--- src/rtl/mem_access_stage.sv ---
// Pipeline MEM stage: drives a req/ack data-memory port for loads and stores,
// stalls upstream while an access is outstanding and flags bad accesses/timeouts.
module mem_access_stage #(
  parameter int DATA_W  = 32,
  parameter int REG_W   = 5,
  parameter int TIMEOUT = 16
) (
  input  logic              clk,
  input  logic              rst,
  input  logic              i_valid,
  input  logic              i_MemRead,
  input  logic              i_MemWrite,
  input  logic              i_RegWrite,
  input  logic              i_MemToReg,
  input  logic [DATA_W-1:0] i_alu_data,
  input  logic [DATA_W-1:0] i_wdata,
  input  logic [REG_W-1:0]  i_rd,
  output logic              o_stall,
  output logic              o_RegWrite,
  output logic              o_MemToReg,
  output logic [DATA_W-1:0] o_mem_data,
  output logic [DATA_W-1:0] o_alu_data,
  output logic [REG_W-1:0]  o_rd,
  output logic              o_exc,
  output logic              o_bus_err,
  output logic              dmem_req,
  output logic              dmem_we,
  output logic [DATA_W-1:0] dmem_addr,
  output logic [DATA_W-1:0] dmem_wdata,
  input  logic              dmem_ack,
  input  logic [DATA_W-1:0] dmem_rdata
);

  // state  | meaning
  // S_IDLE | pass-through; launches a good memory op
  // S_WAIT | request outstanding, waiting for ack or timeout
  // S_DONE | one cycle presenting the latched result to MEM/WB
  typedef enum logic [1:0] {S_IDLE, S_WAIT, S_DONE} state_t;

  localparam logic [7:0] CNT_LAST = 8'(TIMEOUT - 1);

  state_t            state_q, state_d;
  logic [7:0]        cnt_q, cnt_d;
  logic              req_q, req_d;
  logic              we_q, we_d;
  logic [DATA_W-1:0] addr_q, addr_d;
  logic [DATA_W-1:0] wdata_q, wdata_d;
  logic              regwrite_q, regwrite_d;
  logic              memtoreg_q, memtoreg_d;
  logic [DATA_W-1:0] alu_q, alu_d;
  logic [REG_W-1:0]  rd_q, rd_d;
  logic [DATA_W-1:0] mdata_q, mdata_d;
  logic              berr_q, berr_d;

  logic mem_op, bad;

  assign mem_op = i_valid & (i_MemRead | i_MemWrite);
  assign bad    = mem_op & ((i_MemRead & i_MemWrite) | (i_alu_data[1:0] != 2'b00));

  always_ff @(posedge clk) begin
    if (rst) begin
      state_q    <= S_IDLE;
      cnt_q      <= '0;
      req_q      <= 1'b0;
      we_q       <= 1'b0;
      addr_q     <= '0;
      wdata_q    <= '0;
      regwrite_q <= 1'b0;
      memtoreg_q <= 1'b0;
      alu_q      <= '0;
      rd_q       <= '0;
      mdata_q    <= '0;
      berr_q     <= 1'b0;
    end else begin
      state_q    <= state_d;
      cnt_q      <= cnt_d;
      req_q      <= req_d;
      we_q       <= we_d;
      addr_q     <= addr_d;
      wdata_q    <= wdata_d;
      regwrite_q <= regwrite_d;
      memtoreg_q <= memtoreg_d;
      alu_q      <= alu_d;
      rd_q       <= rd_d;
      mdata_q    <= mdata_d;
      berr_q     <= berr_d;
    end
  end

  always_comb begin
    state_d    = state_q;
    cnt_d      = cnt_q;
    req_d      = req_q;
    we_d       = we_q;
    addr_d     = addr_q;
    wdata_d    = wdata_q;
    regwrite_d = regwrite_q;
    memtoreg_d = memtoreg_q;
    alu_d      = alu_q;
    rd_d       = rd_q;
    mdata_d    = mdata_q;
    berr_d     = berr_q;
    o_stall    = 1'b0;
    o_RegWrite = 1'b0;
    o_MemToReg = 1'b0;
    o_mem_data = '0;
    o_alu_data = '0;
    o_rd       = '0;
    o_exc      = 1'b0;
    o_bus_err  = 1'b0;

    case (state_q)
      S_IDLE: begin
        if (mem_op && !bad) begin
          o_stall    = 1'b1;
          state_d    = S_WAIT;
          cnt_d      = '0;
          req_d      = 1'b1;
          we_d       = i_MemWrite;
          addr_d     = i_alu_data;
          wdata_d    = i_wdata;
          regwrite_d = i_RegWrite;
          memtoreg_d = i_MemToReg;
          alu_d      = i_alu_data;
          rd_d       = i_rd;
          mdata_d    = '0;
          berr_d     = 1'b0;
        end else begin
          o_RegWrite = i_valid & i_RegWrite & ~bad;
          o_MemToReg = i_MemToReg;
          o_alu_data = i_alu_data;
          o_rd       = i_rd;
          o_exc      = bad;
        end
      end
      S_WAIT: begin
        o_stall = 1'b1;
        if (dmem_ack) begin
          mdata_d = we_q ? '0 : dmem_rdata;
          req_d   = 1'b0;
          state_d = S_DONE;
        end else if (cnt_q == CNT_LAST) begin
          req_d      = 1'b0;
          regwrite_d = 1'b0;
          mdata_d    = '0;
          berr_d     = 1'b1;
          state_d    = S_DONE;
        end else begin
          cnt_d = cnt_q + 8'd1;
        end
      end
      S_DONE: begin
        o_RegWrite = regwrite_q;
        o_MemToReg = memtoreg_q;
        o_mem_data = mdata_q;
        o_alu_data = alu_q;
        o_rd       = rd_q;
        o_bus_err  = berr_q;
        state_d    = S_IDLE;
      end
      default: state_d = S_IDLE;
    endcase

    // Status outputs stay quiet while reset is held, whatever the inputs show.
    if (rst) begin
      o_stall   = 1'b0;
      o_exc     = 1'b0;
      o_bus_err = 1'b0;
    end
  end

  assign dmem_req   = req_q;
  assign dmem_we    = we_q;
  assign dmem_addr  = addr_q;
  assign dmem_wdata = wdata_q;

endmodule
--- config.mk ---
export PLATFORM = asap7
export DESIGN_NAME = mem_access_stage
export DESIGN_NICKNAME = d
export VERILOG_FILES = /design/src/rtl/mem_access_stage.sv
export SDC_FILE = /design/constraint.sdc
export NUM_CORES = 1
export LEC_CHECK = 0
export BUFFER_PORTS_ARGS = -buffer_cell BUFx2_ASAP7_75t_R
export CAP_MARGIN = 25
export CORE_MARGIN = 2
export CORE_UTILIZATION = 40
export CORNER = TC
export DETAILED_ROUTE_END_ITERATION = 8
export GPL_ROUTABILITY_DRIVEN = 0
export HOLD_SLACK_MARGIN = 15.0
export PLACE_DENSITY = 0.8
export SLEW_MARGIN = 20
export SYNTH_ARGS = -nofsm -noshare
export SYNTH_HDL_FRONTEND = slang
export SYNTH_SLANG_ARGS = --single-unit
--- constraint.sdc ---
# times in ps, capacitances in fF
create_clock -name clk -period 840 [get_ports clk]
set_input_delay 168 -clock clk [delete_from_list [all_inputs] [get_ports clk]]
set_output_delay 168 -clock clk [all_outputs]
set_load 3 [all_outputs]
==> results of run 1 <==
-- placed cells by master, fill, tap and decap left out, drive strengths merged, types with 2 or more instances in the layout --
| master | instances |
|---|---|
| BUF | 271 |
| INV | 130 |
| DFFHQN | 116 |
| OA211 | 74 |
| OR2 | 69 |
| AO32 | 68 |
| AND3 | 35 |
| OA21 | 9 |
| NAND2 | 9 |
| AND2 | 7 |
| OR3 | 7 |
| NOR2 | 6 |
| AO21 | 5 |
| OAI21 | 5 |
| CKINVDC | 3 |
| OR4 | 3 |
| AOI211 | 2 |
| NOR3 | 2 |
-- cells by family (layout without fill, tap and decap cells) --
| kind of cell | Yosys count | in the layout | synth area share [%] |
|---|---|---|---|
| buf+inv | 171 | 404 | 12.2 |
| compound gates | 168 | 168 | 26.4 |
| simple gates | 140 | 140 | 16.6 |
| flops | 116 | 116 | 44.8 |
-- worst register-to-register path: stages, from the launching register on --
cell and delay, ps:
DFFHQNx1 66, AND2x2 73, NAND3x1 137, BUFx3 91, OR2x2 59, OA211x2 26
-- worst paths after layout --
path,to,slack (ps),cells past startpoint
worst min register to register,cnt_q[7]$_SDFFE_PP0P_,57,1
worst max register to register,alu_q[27]$_SDFFE_PP0P_,372,5
worst max-delay path,o_stall,218,5
worst min-delay path,cnt_q[7]$_SDFFE_PP0P_,57,1
-- cell type report --
type	count	area share, %
clock buffer	19	4.05
clock inverter	13	2.00
inverter	120	5.34
multi-input combinational	308	32.8
sequential	116	34.2
tap	100	2.95
timing repair buffer	252	18.6
-- flip-flops by register name, summed over array words and instances (netlist names) --
signal / flops
dmem_wdata: 32
memtoreg_q: 1
dmem_we: 1
alu_q: 32
mdata_q: 32
state_q: 2
berr_q: 1
rd_q: 5
cnt_q: 8
regwrite_q: 1
dmem_req: 1
-- layer usage --
layer  part of all wire (%)  vias to the layer above
M7                        0                        -
M6                        0                        0
M5                      5.2                        0
M4                       18                      117
M3                       39                      562
M2                       37                     3308
M1                        -                     2506
-- stage by stage --
stage	hold WS (ps)	util, %	total power, mW
after global placement	55.6	50.4	0.232
after CTS	56.8	53.6	0.421
final	56.8	53.6	0.419
after global routing	59.1	53.6	0.429
after floorplan	53.9	-	0.212
after detailed placement	56.0	50.4	0.233
-- power groups by stage --
stage	logic [mW]	clock network [mW]	registers [mW]
3_3_place_gp	0.0532	0	0.179
6_report	0.0533	0.192	0.174
4_1_cts	0.0536	0.193	0.174
5_1_grt	0.0558	0.199	0.174
3_5_place_dp	0.0534	0	0.179
2_1_floorplan	0.0333	0	0.179
==> summary.md, run 1 <==
| Metric | Value |
|---|---|
| Status | completed |
| Busiest metal layer after global routing | M2 |
| Multi-input logic area | 32.5 sq um |
| Slowest cell on the critical path | NAND2x1 |
| Worst path cell trace | BUFx2 > AOI211x1 > NAND2x1 > AOI211x1 > BUFx2 |
| Largest net degree at the start of global routing | 70 |
| Post-CTS setup buffers | 0 |
| Non-filler instance count after layout | 928 |
| Placed cells | 896 |
| Yosys top cell area share | 44.8% |
| Area post-placement | 92.9 sq um |
| Logic pwr share | 12.7% |
| Max VDD drop | 1.54 mV |
| Hold buffer count at CTS | 0 |
| Count of pins over their slew limit | 0 |
| Register area share after synthesis | 44.8% |
| Fraction of layout cells with a size suffix above 1 | 56.5% |
| Row cnt | 50 |
| I/O Buffers | 248 |
| Routed vias | 6,493 |
| Register Area | 33.8 sq um |
| Starting Density | 40.9% |
| M3 GRT Util | 12.8% |
| Hold Path Class | flip-flop to flip-flop |
| Share of synthesized registers carrying an async set or reset | 0% |
| Most common cell in the synthesized netlist | INVx1 |
| First-pass detailed-route iteration total | 4 |
| Sw Ratio | 26.8% |
| Clock Power Share | 45.7% |
| DR vias/cell | 7.00 |
| M4 Use GR | 6.61% |
| First-pass GRT wire length | 3.27 mm |
| Place WS | 218 ps |
| CP Class | input pin to output pin |
| Wire length per cell | 2.34 um |
| N_diodes | 0 |
| DR iter-0 viols | 180 |
| Power Internal | 0.307 mW |
| Post-route DRC | 0 |
| Max-cap viol count | 0 |
| WP data arrival | 454 ps |
| CTS clk-pin slew, worst paths | 15 ps |
| Setup crit end kind | output pin |
| CP peak stage delay | 127 ps |
| All-layer global routing usage | 8.04% |
| CTS tree | done |
| Area contributors post-synth | DFFHQNx1 45%, OA211x2 11%, OR2x2 8.0% |
| Worst Setup Slack, final | 218 ps |
| DIE WIDTH | 17.7 um |
| CP startpoint | i_MemWrite |
| CP Launch Type | input pin |
| Setup TNS | 0 ps |
| Fmax | 1610 MHz |
| Dominant synthesized flop cell | DFFHQNx1 |
| Core Box Area | 184 sq um |
| Period utilization | 74.0% |
| Clock Sink Count | 116 |
| M4 wire length | 392 um |
| Pwr/cell area | 4230 mW/mm^2 |
| Sequential share of power | 41.5% |
| Max FO, Critical Path | 38 |
| CP bufs+invs | 2 |
| Worst r2r src | state_q[1]$_SDFFE_PP0P_ |
| Hold_sp | cnt_q[7]$_SDFFE_PP0P_ |
| Design area | 98.9 sq um |
| Final Skew | 5.30 ps |
| Final hold vios | 0 |
| Top delay family on crit path | simple AND/OR/NAND/NOR gates |
| Worst-Skew Late Latency | 82 ps |
| Total Nets Final | 924 |
| Synth area leader | DFFHQNx1 |
| Post-Syn Area | 75.5 sq um |
| Leakage | 98.4 nW |
| Height of the die | 17.7 um |
| I/O pins | 249 |
| Final WL | 2.18 mm |
| M2 wire length | 811 um |
| Post-synth top cells | 119 x INVx1, 116 x DFFHQNx1, 74 x OA211x2, 69 x OR2x2, 50 x AO32x1 |
| Final setup fails | 0 |
| Cells after Synth | 595 |
| M2 GRT Util | 17.7% |
| Yosys Warn Count | 1 |
| H-tree levels | 4 |
| Routed wl M3 | 858 um |
| CP required | 672 ps |
| Avg Cell Area, Syn | 0.127 sq um |
| Congestion Overflow GR | 0 |
| Area grow syn2layout | 31.0% |
| Vias in the first global route | 5,764 |
| Synth unique cells | 29 |
| Relative slew slack | 25.2% |
| Worst Tran Pin Value | 239 ps |
| RSZ-0062 raised after global routing | false |
| Die area | 315 sq um |
| ANT nets after route | 0 |
| Resized Gates After CTS | 0 |
| Fin crit period | 622 ps |
| Post-synthesis net count | 704 |
| Filler instances | 946 |
| DPL Wire Length | 1.61 mm |
| NetSw | 0.112 mW |
| Flops & latches, synth | 116 |
| Total CTS buffers | 17 |
| Root buf cell | BUFx4 |
| CTS max path bufs | 2 |
Note: power is estimated with default switching activity, not from simulation.
==> run 2, diff against run 1 <==
==> constraint.sdc (replaced) <==
# times in ps, capacitances in fF
create_clock -name clk -period 600 [get_ports clk]
set_input_delay 120 -clock clk [delete_from_list [all_inputs] [get_ports clk]]
set_output_delay 120 -clock clk [all_outputs]
set_load 3 [all_outputs]
==> summary.md, run 2 (same netlist as run 1, synthesis figures left out) <==
| Metric | Value |
|---|---|
| Status | completed |
| Worst Tran Pin Value | 208 ps (-31.2 ps) |
| Hold buffer count at CTS | 0 (unchanged) |
| CTS clk-pin slew, worst paths | 14 ps (about the same) |
| Core Box Area | 184 sq um (unchanged) |
| Die area | 315 sq um (unchanged) |
| Max FO, Critical Path | 43 (+13%) |
| R2r setup slk | 187 ps (-185 ps) |
| Final setup fails | 0 (unchanged) |
| Routed vias | 6,507 (+0.22%) |
| Worst r2r src | state_q[1]$_SDFFE_PP0P_ |
| Count of pins over their slew limit | 0 (unchanged) |
| Relative slew slack | 34.9% (+9.8 points) |
| Post-route DRC | 0 (unchanged) |
| Fin crit period | 508 ps |
| First-pass GRT wire length | 3.26 mm (-0.15%) |
| Worst-Skew Late Latency | 82 ps (about the same) |
| CP Class | flip-flop to output pin |
| Row cnt | 50 (unchanged) |
| WP data arrival | 388 ps (-66 ps) |
| I/O pins | 249 (unchanged) |
| Fraction of layout cells with a size suffix above 1 | 56.6% (about the same) |
| Total CTS buffers | 17 (unchanged) |
| DPL Wire Length | 1.61 mm (about the same) |
| Worst R2R Path Depth | 5 (unchanged) |
| Wire length per cell | 2.33 um (-0.66%) |
| Final Skew | 4.70 ps (-0.596 ps) |
| DR vias/cell | 7.00 (+0.11%) |
| DIE WIDTH | 17.7 um (unchanged) |
| Setup crit end kind | output pin |
| Leakage | 98.9 nW (+0.51%) |
| Final hold vios | 0 (unchanged) |
| CTS tree | done |
| Setup TNS | 0 ps (unchanged) |
| Final WL | 2.16 mm (-0.55%) |
| Congestion Overflow GR | 0 (unchanged) |
| N_diodes | 0 (unchanged) |
| ANT nets after route | 0 (unchanged) |
| Root buf cell | BUFx4 |
| First-pass detailed-route iteration total | 4 (unchanged) |
| I/O Buffers | 248 (unchanged) |
| Fmax | 1970 MHz |
| CTS max path bufs | 2 (unchanged) |
| Worst r2r dst | mdata_q[16]$_SDFFE_PP0P_ |
| RSZ-0062 raised after global routing | false |
| Clock Sink Count | 116 (unchanged) |
| CP startpoint | state_q[1]$_SDFFE_PP0P_ |
| Period utilization | 84.6% |
| Pwr/cell area | 5960 mW/mm^2 (+41%) |
| H-tree levels | 4 (unchanged) |
| Area grow syn2layout | 31.0% (about the same) |
| Vias in the first global route | 5,681 (-1.4%) |
| Total Nets Final | 925 (+0.11%) |
| Max-cap viol count | 0 (unchanged) |
| Height of the die | 17.7 um (unchanged) |
| Commonest non-fill, non-tap cells in the layout | 248 x BUFx2, 118 x INVx1, 116 x DFFHQNx1 |
| Hold Path Sink | cnt_q[7]$_SDFFE_PP0P_ |
| Max VDD drop | 1.67 mV (+8.6%) |
| Hold_sp | cnt_q[7]$_SDFFE_PP0P_ |
| DR iter-0 viols | 188 (+4.4%) |
| CP required | 480 ps (-192 ps) |
| Largest net degree at the start of global routing | 70 (unchanged) |
| All-layer global routing usage | 8.04% (about the same) |
| WHS Path Cells | 1 (unchanged) |
| Post-CTS setup buffers | 0 (unchanged) |
| Tot Pwr | 0.589 mW (+41%) |
| Commonest non-fill, non-tap cell in the layout | BUFx2 |
| Starting Density | 40.9% (unchanged) |
| Hold Path Class | flip-flop to flip-flop |
| CP Launch Type | flip-flop |
| Resized Gates After CTS | 0 (unchanged) |
[run 2: report_power, final]
group / total (mW) / internal (mW) / switching [mW]
Clock: 0.271 / 0.163 / 0.108
Combinational: 0.0746 / 0.0353 / 0.0391
Sequential: 0.244 / 0.241 / 0.00295
Total: 0.589 / 0.440 / 0.150
[run 2: critical path: stages (launching register included)]
cell	delay, ps
DFFHQNx1	65
INVx2	66
AND2x2	82
AO32x1	52
BUFx2	25
[run 2: per-layer routing]
| layer | vias to the layer above | wire (um) | GRT usage, % |
|---|---|---|---|
| M1 | 2508 | - | - |
| M2 | 3330 | 794 | 18.0 |
| M3 | 542 | 860 | 12.7 |
| M4 | 127 | 405 | 6.51 |
| M5 | 0 | 104 | 2.91 |
| M6 | 0 | 0 | 0 |
| M7 | - | 0 | 0 |
[run 2: through the flow]
stage | util [%] | setup WS [ps] | cells | hold WS (ps) | area [sq um]
after floorplan | - | 193 | 595 | 53.9 | 75.5
after global placement | 50.5 | 121 | 897 | 55.6 | 93.1
after detailed placement | 50.5 | 112 | 897 | 56.6 | 93.1
after CTS | 53.6 | 90.6 | 929 | 54.0 | 98.9
after global routing | 53.6 | 74.7 | 929 | 51.3 | 98.9
final | 53.6 | 92.4 | 929 | 56.5 | 98.9
[run 2: worst max-delay path by stage]
stage / end / slack [ps] / depth (start not counted)
after CTS: o_alu_data[7] / 91 / 4
after global placement: o_stall / 121 / 6
final: o_alu_data[10] / 92 / 4
after detailed placement: o_stall / 112 / 6
after global routing: o_alu_data[31] / 75 / 4
after floorplan: o_alu_data[22] / 193 / 5
[run 2: cell type report]
type                    instances  area [sq um]
repair buffers                253          18.6
well taps                     100          2.92
multi-input cells             308          32.5
clock inverters                11          1.44
clock buffers                  21          4.42
flip-flops and latches        116          33.8
fillers                       936          85.5
inverters                     120          5.28
